## src/rtl/sdram_arb_pkg.sv

```systemverilog
// Shared types and port indices for the two-port SDRAM command arbiter.
package sdram_arb_pkg;

  typedef enum logic [1:0] {IDLE, CMD, RD_WAIT} arb_state_t;

  // Port 0 is the display prefetch reader, port 1 the framebuffer writer.
  localparam int PORT_DISP = 0;
  localparam int PORT_GEN  = 1;

endpackage

```

## src/rtl/sdram_arbiter_rr_pick2.sv

```systemverilog
// Combinational 2-way picker: urgent display reader first, otherwise
// round-robin against the last served port.
module rr_pick2
  import sdram_arb_pkg::*;
(
  input  logic [1:0] req,
  input  logic       urgent,
  input  logic       last,
  output logic       grant,
  output logic       any
);

  // Urgency overrides fairness; otherwise prefer the port not served last.
  always_comb begin
    any   = |req;
    grant = last;
    if (urgent && req[PORT_DISP]) grant = 1'b0;
    else if (req[~last])          grant = ~last;
  end

endmodule

```

## src/rtl/sdram_arbiter.sv

```systemverilog
// Shares the single sdram command interface between the display reader
// (port 0) and framebuffer writer (port 1). One command in flight at a time;
// ownership is held through read-data return. Every output is registered.
module sdram_arbiter
  import sdram_arb_pkg::*;
#(
  parameter int ADDR_WIDTH = 12,
  parameter int DATA_WIDTH = 32,
  parameter int TIMEOUT    = 64
) (
  input  logic                  clk,
  input  logic                  rst_n,
  input  logic [1:0]            m_req,
  input  logic [1:0]            m_we,
  input  logic [ADDR_WIDTH-1:0] m_addr [2],
  input  logic [DATA_WIDTH-1:0] m_data [2],
  input  logic                  m0_urgent,
  output logic [1:0]            m_ack,
  output logic [1:0]            m_valid,
  output logic [DATA_WIDTH-1:0] m_q,
  output logic                  timeout_err,
  output logic [ADDR_WIDTH-1:0] addr,
  output logic [DATA_WIDTH-1:0] data,
  output logic                  we,
  output logic                  req,
  input  logic                  ack,
  input  logic                  valid,
  input  logic [DATA_WIDTH-1:0] q
);

  // Counter only has to reach TIMEOUT-1.
  localparam int CW = (TIMEOUT > 2) ? $clog2(TIMEOUT) : 1;
  localparam logic [CW-1:0] CNT_LAST = CW'(TIMEOUT - 1);

  arb_state_t            r_state;
  logic                  r_owner;
  logic                  r_last;
  logic [CW-1:0]         r_cnt;
  logic                  r_req;
  logic                  r_we;
  logic [ADDR_WIDTH-1:0] r_addr;
  logic [DATA_WIDTH-1:0] r_data;
  logic [1:0]            r_m_ack;
  logic [1:0]            r_m_valid;
  logic [DATA_WIDTH-1:0] r_m_q;
  logic                  r_tmo;

  logic                  w_grant;
  logic                  w_any;
  logic                  w_expired;

  rr_pick2 u_pick (
    .req    (m_req),
    .urgent (m0_urgent),
    .last   (r_last),
    .grant  (w_grant),
    .any    (w_any)
  );

  assign w_expired = (r_cnt == CNT_LAST);

  // Arbitration FSM: latch winner's command, hold req until ack, then wait
  // for read data; abandon either wait after TIMEOUT cycles.
  always_ff @(posedge clk or negedge rst_n) begin
    if (!rst_n) begin
      r_state   <= IDLE;
      r_owner   <= 1'b0;
      r_last    <= 1'b1;
      r_cnt     <= '0;
      r_req     <= 1'b0;
      r_we      <= 1'b0;
      r_addr    <= '0;
      r_data    <= '0;
      r_m_ack   <= '0;
      r_m_valid <= '0;
      r_m_q     <= '0;
      r_tmo     <= 1'b0;
    end else begin
      // Pulse outputs default low every cycle.
      r_m_ack   <= '0;
      r_m_valid <= '0;
      r_tmo     <= 1'b0;
      case (r_state)
        IDLE: begin
          if (w_any) begin
            r_owner <= w_grant;
            r_last  <= w_grant;
            r_we    <= m_we[w_grant];
            r_addr  <= m_addr[w_grant];
            r_data  <= m_data[w_grant];
            r_req   <= 1'b1;
            r_cnt   <= '0;
            r_state <= CMD;
          end
        end
        CMD: begin
          if (ack) begin
            r_req            <= 1'b0;
            r_m_ack[r_owner] <= 1'b1;
            r_cnt            <= '0;
            r_state          <= r_we ? IDLE : RD_WAIT;
          end else if (w_expired) begin
            // No m_ack: the requester keeps m_req up and retries.
            r_req   <= 1'b0;
            r_tmo   <= 1'b1;
            r_state <= IDLE;
          end else begin
            r_cnt <= r_cnt + CW'(1);
          end
        end
        RD_WAIT: begin
          if (valid) begin
            r_m_q              <= q;
            r_m_valid[r_owner] <= 1'b1;
            r_state            <= IDLE;
          end else if (w_expired) begin
            r_tmo   <= 1'b1;
            r_state <= IDLE;
          end else begin
            r_cnt <= r_cnt + CW'(1);
          end
        end
        default: r_state <= IDLE;
      endcase
    end
  end

  assign req         = r_req;
  assign we          = r_we;
  assign addr        = r_addr;
  assign data        = r_data;
  assign m_ack       = r_m_ack;
  assign m_valid     = r_m_valid;
  assign m_q         = r_m_q;
  assign timeout_err = r_tmo;

endmodule

```

## config.mk

```make
export PLATFORM = ihp-sg13g2
export DESIGN_NAME = sdram_arbiter
export DESIGN_NICKNAME = d
export VERILOG_FILES = /design/src/rtl/sdram_arb_pkg.sv /design/src/rtl/sdram_arbiter_rr_pick2.sv /design/src/rtl/sdram_arbiter.sv
export SDC_FILE = /design/constraint.sdc
export NUM_CORES = 1
export LEC_CHECK = 0
export BUFFER_PORTS_ARGS = -buffer_cell sg13g2_buf_2
export CORE_MARGIN = 24
export CORE_UTILIZATION = 35
export CTS_BUF_LIST = sg13g2_buf_16
export CTS_CLUSTER_SIZE = 4
export DETAILED_ROUTE_END_ITERATION = 8
export MAX_ROUTING_LAYER = Metal4
export PLACE_DENSITY = 0.78
export REMOVE_ABC_BUFFERS = 1
export SETUP_SLACK_MARGIN = 0.15
export SYNTH_ARGS = -nofsm -noshare
export SYNTH_HDL_FRONTEND = slang
export SYNTH_SLANG_ARGS = --single-unit
```

## constraint.sdc

```tcl
create_clock -name clk -period 0.9 [get_ports clk]
set_input_delay 0.045 -clock clk [delete_from_list [all_inputs] [get_ports clk]]
set_output_delay 0.045 -clock clk [all_outputs]
set_load 0.01 [all_outputs]
```

* After elaboration in Yosys (flattened, before gate mapping)
Cells that the tools add are included.
Storage, ports and cells: bits in registers 93, RAM bits 0, memories 0, output and inout port bits 83, ROM bits 0, word-level logic and storage cells 73, bits of input ports 129, latch bits 0
Operators by class: multipliers 0, multiplexer cells 37, reduce and logical (&&, ||, !) cells 10, divide/modulo/power cells 0, add/subtract/negate cells 1, bitwise logic cells 2, equality and inequality tests 6, $lt $le $gt $ge 5, shifts and indexed selects 0
Operators by type and width (number):
- 32-bit 2-to-1 mux | 3
- 12-bit 2-to-1 mux | 3
- 6-bit 2-to-1 mux | 4
- 2-bit 2-to-1 mux | 9
- 6-bit one-hot mux with 3 select lines | 1
- 1-bit 2-to-1 mux | 13
- 6-bit by 1-bit adder with 6-bit output, second input constant | 1
- 6-bit equality test, second input constant | 1
- 1-bit by 2-bit less-than comparator with 1-bit output, second input constant | 3
- 2-bit one-hot mux with 3 select lines | 1
- 3-bit AND reduction | 2
- 1-bit one-hot mux with 2 select lines | 2
- 2-bit AND reduction | 2
- 3-bit != test, second input constant | 1
- 3-bit nonzero test | 1
- 2-bit by 1-bit equality test with 1-bit output, second input constant | 1
- 2-bit equality test, second input constant | 1
- 2-bit greater-or-equal comparator, second input constant | 1
- 1-bit logical AND | 2
- 2-bit zero test | 1
- 2-bit by 1-bit != test with 1-bit output, second input constant | 1
- 2-bit != test, second input constant | 1
- 1-bit NOT with 2-bit output | 1
- 2-bit nonzero test | 1
- other kinds (4) | 4

* Longest topological paths before layout
Gate-level depths: netlist of run 1.
word-level depth 9, depth in mapped cells 6, gate-level depth less buffers 4

* By module
Synthesis of run 1 repeated with hierarchy kept, for this count alone.
Unflattened totals: cells, all modules 394, area, all modules 7522.4 µm²
Modules (own cells, without submodules):
- sdram_arbiter | area each 7482.4 µm², cells an instance 390, instances 1
- rr_pick2 | area each 39.9 µm², cells an instance 4, instances 1

* Least setup slack after synthesis of run 1
OpenSTA, ideal clock, no wires.
path type register -> register, start register r_state[1], end register r_cnt[4], library setup time 124 ps, cell stages (with the launch flop) 5, required time 776 ps, path slack -35 ps, arrival 811 ps, cell sequence dfrbpq_1 > buf_8 > a221oi_1 > and4_1 > nor3_2
On the way: longest elaborated chain between the ends 3, elaborated cells between the ends (all ways) 8
Ends and longest elaborated chain:
- from (decl) | line sdram_arbiter.sv:35 | arb_state_t r_state;
- from (signal assigned) | line sdram_arbiter.sv:101 | r_state <= r_we ? IDLE : RD_WAIT;
- 2-bit equality test (tied with other cells) | line sdram_arbiter.sv:83 | case (r_state)
- 2-bit != test (no line) (tied with other cells)
- 3-bit AND reduction (no line)
- to (signal assigned) | line sdram_arbiter.sv:108 | r_cnt <= r_cnt + CW'(1);
- to (signal assigned) | line sdram_arbiter.sv:120 | r_cnt <= r_cnt + CW'(1);
- to (decl) | line sdram_arbiter.sv:38 | logic [CW-1:0] r_cnt;
Parallel ways exist; a longest one is shown, timed or not. A chain may end at the register's enable or synchronous reset.

* Worst setup path after layout of run 1
start register r_state[0], end register r_data[5] (netlist: data[5])
On the way: longest elaborated chain between the ends 2
Ends and longest elaborated chain:
- 2-bit zero test | line sdram_arbiter.sv:83
- 2-bit AND reduction (no line)
- to (signal assigned) | line sdram_arbiter.sv:90 | r_data <= m_data[w_grant];
- to (decl) | line sdram_arbiter.sv:42 | logic [DATA_WIDTH-1:0] r_data;
Every way passes these cells.

==> results.yml, run 1 <==
run_status:
  status: "finished with violations"
  violations: "max-fanout violations, negative setup slack"
sta:
  fin_skew_ns: 0.0152
  setup_slack_ns: -0.0870
  hold_viol: 0
  fmax_mhz: 1010
  whs_ns: 0.00494
  final_max_slew_viol_count: 0
  relSlewSlack: 0.923
  period_share: 1.10
  tightest_slew_ns: 0.192
  setup_viol: 81
  fin_crit_ns: 0.987
  drv_fanout: 1
  rsz0062_at_grt: "yes"
  fin_setup_tns_ns: -2.70
cts:
  cts_root_buf: "buf_16"
  clk_pin_slew_worst_paths_ns: 0.03
  cts_tree: "done"
  cts_buffers: 17
  clkLatencyLatePin_ns: 0.22
  cts_sinks: 93
  cts-htree-levels: 4
  cts_buffer_depth: 2
synth:
  synth_area_per_cell_um2: 20.4
  synth_cell_types: 23
  synthFlopType: "dfrbpq_1"
  seq_area_frac_synth: 0.640
  synthSimpleGateAreaFrac: 0.0502
  synth_xor_area_frac: 0
  synth_comb_area_leader: "compound AO/OA/AOI/OAI gates"
  synthMuxAreaShare: 0.0815
  netlist_area_um2: 7120
  postSynthCellCount: 349
  ys_warn_count: 1
  synth_compound_area_frac: 0.156
  ys_ff_latch: 93
global_route:
  antenna_found_initial: 0
  grt_max_degree: 17
  grt_pass1_vias: 4094
  track_usage: 0.105
  overflow: 0
  grt_pass1_wl_um: 30600
pwr:
  vdd_drop_max_uv: 14300
  p_leak_nw: 650
  p_seq_frac: 0.468
  pwr-share-comb: 0.323
  pwr_density_cell_nw_per_um2: 1630
  swShare: 0.237
  cellInternalPower_mw: 14.4
  netSwitchingPower_mw: 4.47
  clock_power_share: 0.209
layout:
  layout-drive-gt1-share: 0.457
  finalInstanceArea_um2: 11600
  insertedDiodeCount: 0
  layout_common_cells: "buf_2, dfrbpq_1, inv_1"
  final_common_cell: "buf_2"
  fin_cells: 679
  areaGrowthSynthToFinish_pct: 62.7
  layout.nets: 807
drt:
  drtIter0Drc: 222
  vias_per_cell: 5.66
  wl_per_cell_um: 31.1
  drtPass1Iterations: 4
  routed_wl_um: 21100
  antenna_left: 0
  num_vias: 3840
  drc: 0
worst_hold_path:
  min_path_type: "in2reg"
setup_path:
  crit_arrival_ns: 1.07
  start_kind: "flip-flop"
  cp.required_ns: 0.99
  setup.worst_path.end_class: "flip-flop"
  crit_type: "reg2reg"
  worstPathMaxFanout: 6
floorplanning:
  die_x_um: 191
  tapCellCount: 0
  io_pins: 212
  initial_core_util: 0.357
  die_h_um: 191
  fp.dieArea_um2: 36400
  rows: 37
  core-area_um2: 19900
placed_design:
  place.detailed.hpwl_um: 16200
  gp_congestion: 0.800
  pre_cts_ws_ns: -0.131
  placed_area_um2: 9550
  portBuffers: 211
  dp.cells: 603
flow_run:
  maxCapViolCount: 0
[worst paths after layout]
path	depth (start not counted)	endpoint	startpoint	slack, ns
hold / removal	3	data[18]$_DFFE_PN0P_	m_data[18]	0.005
max in group asynchronous	3	data[28]$_DFFE_PN0P_	rst_n	0.50
min in group asynchronous	1	addr[11]$_DFFE_PN0P_	rst_n	0.10
setup reg to reg	8	data[5]$_DFFE_PN0P_	r_state[0]$_DFFE_PN0P_	-0.09
setup / recovery	8	data[5]$_DFFE_PN0P_	r_state[0]$_DFFE_PN0P_	-0.09
hold reg to reg	1	m_ack[0]$_DFF_PN0_	r_owner$_DFFE_PN0P_	0.26
[final cells by class]
class | count | area, um2
fillers | 956 | 8350
multi-input cells | 182 | 2100
repair buffers | 333 | 3860
inverters | 51 | 279
flip-flops and latches | 93 | 4570
clock inverters | 3 | 16.3
clock buffers | 17 | 771
[stage by stage]
stage	utilization	power [mW]
6_report	0.581	18.8
5_1_grt	0.581	19.7
4_1_cts	0.566	18.4
3_5_place_dp	0.479	13.6
3_3_place_gp	0.479	13.4
2_1_floorplan	-	10.8
[layer usage]
layer	GRT usage	vias to the layer above	wire (um)
Metal1	-	1947	-
Metal2	0.178	1773	10700
Metal3	0.126	120	9670
Metal4	0.00466	0	742
Metal5	-	-	0
[power groups by stage]
stage | Clock [mW] | Combinational (mW) | Sequential, mW
final | 3.94 | 6.08 | 8.82
after global routing | 4.19 | 6.54 | 8.95
after CTS | 4.01 | 5.58 | 8.81
after detailed placement | 0 | 4.82 | 8.80
after global placement | 0 | 4.68 | 8.77
after floorplan | 0 | 1.70 | 9.05
[flip-flops by register name, summed over array words and instances (netlist names)]
name and flops:
addr 12, data 32, m_ack 2, m_q 32, m_valid 2, r_cnt 6
r_last 1, r_owner 1, r_state 2, req 1, timeout_err 1, we 1
[repair_timing]
action	in CTS	in global routing
setup endpoints to repair	91	91
pin swaps	37	31
hold buffers	26	2
resized for setup	51	26
setup buffers	19	9
hold endpoints to repair	26	2
[critical path: stages (launching register included)]
cell,delay (ns)
dfrbpq_2,0.19
nor2_2,0.09
nand2b_1,0.09
buf_1,0.08
buf_2,0.08
buf_8,0.08
buf_8,0.08
a22oi_1,0.10
o21ai_1,0.06
[synth_stat cells, drive strengths merged, types with 2 or more instances]
| library cell | number | share of area |
|---|---|---|
| nand2 | 5 | 0.0051 |
| a21o | 3 | 0.0054 |
| a22oi | 48 | 0.073 |
| and4 | 2 | 0.0041 |
| nand3 | 2 | 0.0025 |
| nor3 | 3 | 0.0048 |
| o21ai | 50 | 0.064 |
| mux2 | 32 | 0.082 |
| nand3b | 3 | 0.0054 |
| buf | 23 | 0.034 |
| a21oi | 9 | 0.011 |
| nand2b | 5 | 0.0064 |
| dfrbpq | 93 | 0.64 |
| and2 | 4 | 0.0051 |
| inv | 51 | 0.039 |
| nor2b | 3 | 0.0038 |
| nor2 | 11 | 0.011 |
[cell families (layout without fill, tap and decap cells)]
group                  Yosys count  count (layout)
buffers and inverters           74             404
DFF                             93              93
AOI/OAI and AO/OA              111             111
and+or+nand+nor                 39              39
muxes                           32              32
No activity file was read; power rests on OpenSTA's default activity.
==> inputs of run 2 (changes only) <==
--- a/config.mk
+++ b/config.mk
@@ -5,7 +5,7 @@
 export SDC_FILE = /design/constraint.sdc
 export NUM_CORES = 1
 export LEC_CHECK = 0
-export BUFFER_PORTS_ARGS = -buffer_cell sg13g2_buf_2
+export BUFFER_PORTS_ARGS = -buffer_cell sg13g2_buf_1
 export CORE_MARGIN = 24
 export CORE_UTILIZATION = 35
 export CTS_BUF_LIST = sg13g2_buf_16
==> run 2 against run 1 <==
Effect of this change: the flow still finishes with violations (max-fanout violations, negative setup slack); critical path depth down 1; fmax up 6.1%; combinational power fell by 19%; count of clock-buffer cells in the layout did not move; largest cell class unchanged; highest routed layer unchanged.
==> results.yml, run 2 (synthesis gave the netlist of run 1 again) <==
cts:
  clkLatencyLatePin_ns: 0.21
  cts_tree: "done"
  cts_buffer_depth: 2
  cts_root_buf: "buf_16"
  cts_sinks: 93
  cts_buffers: 17
  cts-htree-levels: 4
  clk_pin_slew_worst_paths_ns: 0.02
floorplanning:
  core-area_um2: 19900
  tapCellCount: 0
  io_pins: 212
  fp.dieArea_um2: 36400
  die_h_um: 191
  die_x_um: 191
  initial_core_util: 0.357
  rows: 37
layout:
  layout.nets: 807
  multi_input_area_um2: 2090
  final_core_util: 0.546
  insertedDiodeCount: 0
  layout-drive-gt1-share: 0.121
  areaGrowthSynthToFinish_pct: 52.7
  layout_common_cells: "buf_1, dfrbpq_1, inv_1"
  ff_latch_area_um2: 4560
  fillers: 1040
  finalInstanceArea_um2: 10900
  final_common_cell: "buf_1"
sta:
  drv_fanout: 1
  hold_viol: 0
  fin_skew_ns: 0.00175
  rsz0062_at_grt: "yes"
  setup_viol: 24
  period_share: 1.03
  fin_crit_ns: 0.930
  tightest_slew_ns: 0.227
  setup_slack_ns: -0.0299
  fmax_mhz: 1080
  final_max_slew_viol_count: 0
  relSlewSlack: 0.909
  whs_ns: 0.0100
setup_path:
  critical_path.max_stage_delay_ns: 0.19
  r2r_slack_ns: -0.03
  crit_arrival_ns: 1.01
  start_kind: "flip-flop"
  crit_type: "reg2reg"
  cp.required_ns: 0.98
  worstPathMaxFanout: 6
  crit_chain: "nor2_2 > nand2b_1 > buf_4 > buf_4 > buf_2 > a22oi_1 > o21ai_1"
  slowest_stage: "dfrbpq_2"
  path_common_cell: "buf_4"
  setup.worst_path.end_class: "flip-flop"
pwr:
  netSwitchingPower_mw: 4.25
  pwr-share-comb: 0.280
  clock_power_share: 0.223
  p_seq_frac: 0.498
  pwr_density_cell_nw_per_um2: 1620
  vdd_drop_max_uv: 24900
  swShare: 0.241
  cellInternalPower_mw: 13.4
  p_leak_nw: 662
drt:
  vias_per_cell: 5.58
  dr_wl_metal3_um: 9470
  drtPass1Iterations: 4
  routed_wl_um: 20400
  wl_per_cell_um: 30.1
  antenna_left: 0
  num_vias: 3789
  drc: 0
  drtIter0Drc: 199
  routed-wl-metal4_um: 878
  wl_metal2_um: 10100
global_route:
  overflow: 0
  grt_pass1_wl_um: 30200
  antenna_found_initial: 0
  grt_pass1_vias: 4057
  grt_max_degree: 17
  track_usage: 0.105
placed_design:
  placed_area_um2: 9180
  portBuffers: 211
  gp_congestion: 0.785
  place.detailed.hpwl_um: 16200
run_status:
  status: "finished with violations"
  violations: "max-fanout violations, negative setup slack"
flow_run:
  maxCapViolCount: 0
worst_hold_path:
  min_path_type: "in2reg"
run 2: changes by cell type in the layout (fill, tap and decap cells not counted), sizes merged:
cell	delta
buf	-7
dlygate4sd3	+7
run 2: through the flow:
| stage | setup WS [ns] | TNS, ns | total power, mW | cells |
|---|---|---|---|---|
| finish | -0.0299 | -0.294 | 17.6 | 679 |
| CTS | -0.0415 | -0.671 | 17.6 | 675 |
| global placement | -0.103 | -3.51 | 13.0 | 609 |
| detailed placement | -0.177 | -5.86 | 13.2 | 609 |
| global route | -0.0966 | -4.20 | 18.4 | 679 |
| floorplan | -0.624 | -47.37 | 10.8 | 326 |
run 2: metal layers:
metal	up-vias	GRT usage	part of all wire
Metal5	-	-	0
Metal4	0	0.00380	0.043
Metal3	115	0.124	0.46
Metal2	1730	0.180	0.49
Metal1	1944	-	-
run 2: cell type report:
class                           count  share of cell area
Clock buffer                       17              0.0709
Clock inverter                      3             0.00150
Inverter                           51              0.0255
Multi-Input combinational cell    182               0.192
Sequential cell                    93               0.419
Timing Repair Buffer              333               0.291
run 2: power by group through the flow:
| stage | logic [mW] | registers [mW] | clock network, mW |
|---|---|---|---|
| floorplan | 1.70 | 9.05 | 0 |
| global route | 5.40 | 8.91 | 4.14 |
| detailed placement | 4.42 | 8.80 | 0 |
| finish | 4.93 | 8.77 | 3.92 |
| global placement | 4.29 | 8.73 | 0 |
| CTS | 4.80 | 8.78 | 4.01 |
run 2: critical path: cells and delay by family, from the launching register on:
| kind | cells | cell delay (ns) |
|---|---|---|
| simple gates | 2 | 0.17 |
| compound gates | 2 | 0.18 |
| buf+inv | 3 | 0.28 |
| flops | 1 | 0.19 |
run 2: timing repair:
item	CTS	global route
setup buffers	11	4
setup endpoints to repair	91	91
gates resized for setup	32	15
pin swaps	26	23
hold endpoints to repair	35	0
hold buffers	35	0
run 2: worst paths after layout:
check | from | endpoint | cells after the start
worst min-delay path | m_data[5] | data[5]$_DFFE_PN0P_ | 3
max in group asynchronous | rst_n | m_q[15]$_DFFE_PN0P_ | 3
worst max register to register | r_state[0]$_DFFE_PN0P_ | data[15]$_DFFE_PN0P_ | 7
min in group asynchronous | rst_n | data[8]$_DFFE_PN0P_ | 2
worst min register to register | r_owner$_DFFE_PN0P_ | m_valid[0]$_DFF_PN0_ | 1
worst max-delay path | r_state[0]$_DFFE_PN0P_ | data[15]$_DFFE_PN0P_ | 7
==> inputs of run 3 (changes only) <==
--- a/config.mk
+++ b/config.mk
@@ -7,14 +7,15 @@
 export LEC_CHECK = 0
 export BUFFER_PORTS_ARGS = -buffer_cell sg13g2_buf_1
 export CORE_MARGIN = 24
-export CORE_UTILIZATION = 35
+export CORE_UTILIZATION = 43
 export CTS_BUF_LIST = sg13g2_buf_16
 export CTS_CLUSTER_SIZE = 4
 export DETAILED_ROUTE_END_ITERATION = 8
 export MAX_ROUTING_LAYER = Metal4
-export PLACE_DENSITY = 0.78
+export PLACE_DENSITY = 0.89
 export REMOVE_ABC_BUFFERS = 1
 export SETUP_SLACK_MARGIN = 0.15
 export SYNTH_ARGS = -nofsm -noshare
 export SYNTH_HDL_FRONTEND = slang
+export SYNTH_HIERARCHICAL = 1
 export SYNTH_SLANG_ARGS = --single-unit
==> run 3 against run 2 <==
Effect of this change: synthesized area is 5.6% higher; largest cell class unchanged; first-iteration DRC count grew 40%; cell area is 6.3% higher; via count increased by 5.5%; critical path depth grew 2; core utilization rose by 14 points; the flow still finishes with violations (max-fanout violations, negative setup slack); highest routed layer unchanged; sequential cell count unchanged; power grew 7.1%; clock power grew 1%.
==> results.yml, run 3 <==
cts:
  cts_tree: "done"
  clkLatencyLatePin_ns: 0.22
  cts_buffers: 17
  clk_pin_slew_worst_paths_ns: 0.03
  cts_sinks: 93
  cts_root_buf: "buf_16"
  cts-htree-levels: 4
  cts_buffer_depth: 2
sta:
  fmax_mhz: 972
  rsz0062_at_grt: "yes"
  fin_skew_ns: 0.0113
  final_max_slew_viol_count: 0
  fin_crit_ns: 1.03
  setup_viol: 80
  relSlewSlack: 0.912
  drv_fanout: 1
  hold_viol: 0
  whs_ns: 0.0186
  tightest_slew_ns: 0.221
  period_share: 1.14
  fin_setup_tns_ns: -5.49
  setup_slack_ns: -0.129
synth:
  synthFlopType: "dfrbpq_1"
  synth_cell_types: 26
  yosys-top-cells-count: "dfrbpq_1, a21oi_1, nand2_1"
  seq_area_frac_synth: 0.606
  yosysTopAreaCellShare: 0.606
  ys_ff_latch: 93
  postSynthCellCount: 394
  synth_largest_area_cell: "dfrbpq_1"
  synth_area_per_cell_um2: 19.1
  ys_warn_count: 4
  synth_most_common_cell: "dfrbpq_1"
  netlist_area_um2: 7520
  synth_area_leaders: "dfrbpq_1, mux2_1, a21oi_1"
setup_path:
  slowest_stage: "dfrbpq_1"
  crit_type: "reg2reg"
  crit_chain: "inv_2 > or2_1 > a21oi_2 > buf_8 > buf_16 > buf_16 > and2_1 > a21oi_2 > o21ai_1"
  critical_path.max_stage_delay_ns: 0.18
  r2r-end: "addr[6]$_DFFE_PN0P_"
  r2r_slack_ns: -0.13
  crit_arrival_ns: 1.10
  reg2reg_from: "r_last$_DFFE_PN1P_"
  worstPathMaxFanout: 8
  start_kind: "flip-flop"
  setup.worst_path.end_class: "flip-flop"
  reg2reg_depth: 9
  cp.required_ns: 0.97
worst_hold_path:
  min_path_type: "in2reg"
  worstHoldStart: "q[2]"
  holdPathStages: 2
  hold_end: "m_q[2]$_DFFE_PN0P_"
placed_design:
  portBuffers: 211
  gp_congestion: 0.754
  pre_cts_ws_ns: -0.241
  dp.cells: 660
  place.detailed.hpwl_um: 17000
floorplanning:
  io_pins: 212
  tapCellCount: 0
  die_h_um: 180
  core-area_um2: 17000
  die_x_um: 180
  fp.dieArea_um2: 32500
  initial_core_util: 0.443
  rows: 34
layout:
  layout.nets: 838
  insertedDiodeCount: 0
  final_common_cell: "buf_1"
  layout_common_cells: "buf_1, dfrbpq_1, o21ai_1"
  layout-drive-gt1-share: 0.192
  fin_cells: 710
  areaGrowthSynthToFinish_pct: 53.8
global_route:
  metal3_usage: 0.135
  busiest_layer: "Metal2"
  grt_pass1_wl_um: 32100
  grt_pass1_vias: 4236
  grtUsagemetal4: 0.00108
  use_metal2: 0.225
  antenna_found_initial: 0
  track_usage: 0.122
  grt_max_degree: 17
  overflow: 0
drt:
  routed_wl_um: 22200
  vias_per_cell: 5.63
  drtPass1Iterations: 4
  drtIter0Drc: 279
  drc: 0
  wl_per_cell_um: 31.3
  num_vias: 3999
  antenna_left: 0
run_status:
  violations: "max-fanout violations, negative setup slack"
  status: "finished with violations"
pwr:
  p_leak_nw: 452
  total_power_mw: 18.9
  pwr_density_cell_nw_per_um2: 1630
  vdd_drop_max_uv: 16400
flow_run:
  maxCapViolCount: 0
==> run 3: metrics by stage <==
step | area, um2 | utilization
global route | 11600 | 0.682
floorplan | 7280 | -
CTS | 11100 | 0.657
finish | 11600 | 0.682
global placement | 9690 | 0.571
detailed placement | 9700 | 0.572
==> run 3: routing by layer <==
| layer | vias to the layer above | routed length (um) |
|---|---|---|
| Metal4 | 0 | 694 |
| Metal3 | 108 | 9490 |
| Metal5 | - | 0 |
| Metal2 | 1843 | 12000 |
| Metal1 | 2048 | - |
==> run 3: cells by family (layout without fill, tap and decap cells) <==
logic type / Yosys count / count (layout) / synth area share
AND/OR/NAND/NOR: 125 / 125 / 0.139
AO/OA/AOI/OAI: 112 / 112 / 0.139
flip-flops: 93 / 93 / 0.606
multiplexers: 32 / 32 / 0.0772
buffers and inverters: 32 / 348 / 0.0391
==> run 3: how the worst max path moves through the flow <==
stage / from / endpoint / slack [ns]
5_1_grt: r_last$_DFFE_PN1P_ / addr[6]$_DFFE_PN0P_ / -0.21
2_1_floorplan: r_state[1]$_DFFE_PN0P_ / m_q[0]$_DFFE_PN0P_ / -0.60
3_5_place_dp: r_last$_DFFE_PN1P_ / addr[6]$_DFFE_PN0P_ / -0.24
6_report: r_last$_DFFE_PN1P_ / addr[6]$_DFFE_PN0P_ / -0.13
3_3_place_gp: r_last$_DFFE_PN1P_ / data[10]$_DFFE_PN0P_ / -0.08
4_1_cts: r_last$_DFFE_PN1P_ / data[0]$_DFFE_PN0P_ / -0.11
==> run 3: power breakdown <==
| part | internal [mW] | switching [mW] | total, mW |
|---|---|---|---|
| clock | 2.73 | 1.23 | 3.96 |
| combinational | 3.12 | 2.99 | 6.12 |
| sequential | 8.14 | 0.645 | 8.79 |
==> run 3: critical path, delay by kind of cell, from the launching register on <==
kind | cells | cell delay [ns]
AOI/OAI and AO/OA | 3 | 0.21
buffers and inverters | 4 | 0.30
DFF | 1 | 0.18
and+or+nand+nor | 2 | 0.21
==> run 3: layout make-up <==
| cell class | instances | area [um2] |
|---|---|---|
| Fill cell | 754 | 5400 |
| Sequential cell | 93 | 4570 |
| Timing Repair Buffer | 319 | 3260 |
| Multi-Input combinational cell | 269 | 2900 |
| Clock buffer | 17 | 771 |
| Inverter | 9 | 56.2 |
| Clock inverter | 3 | 16.3 |
==> run 3: timing repair <==
| item | in CTS | in global routing |
|---|---|---|
| gates resized for setup | 63 | 47 |
| setup buffers | 20 | 5 |
| hold endpoints to repair | 0 | 5 |
| setup endpoints to repair | 93 | 93 |
| hold buffers | 0 | 5 |
| pin swaps | 16 | 15 |
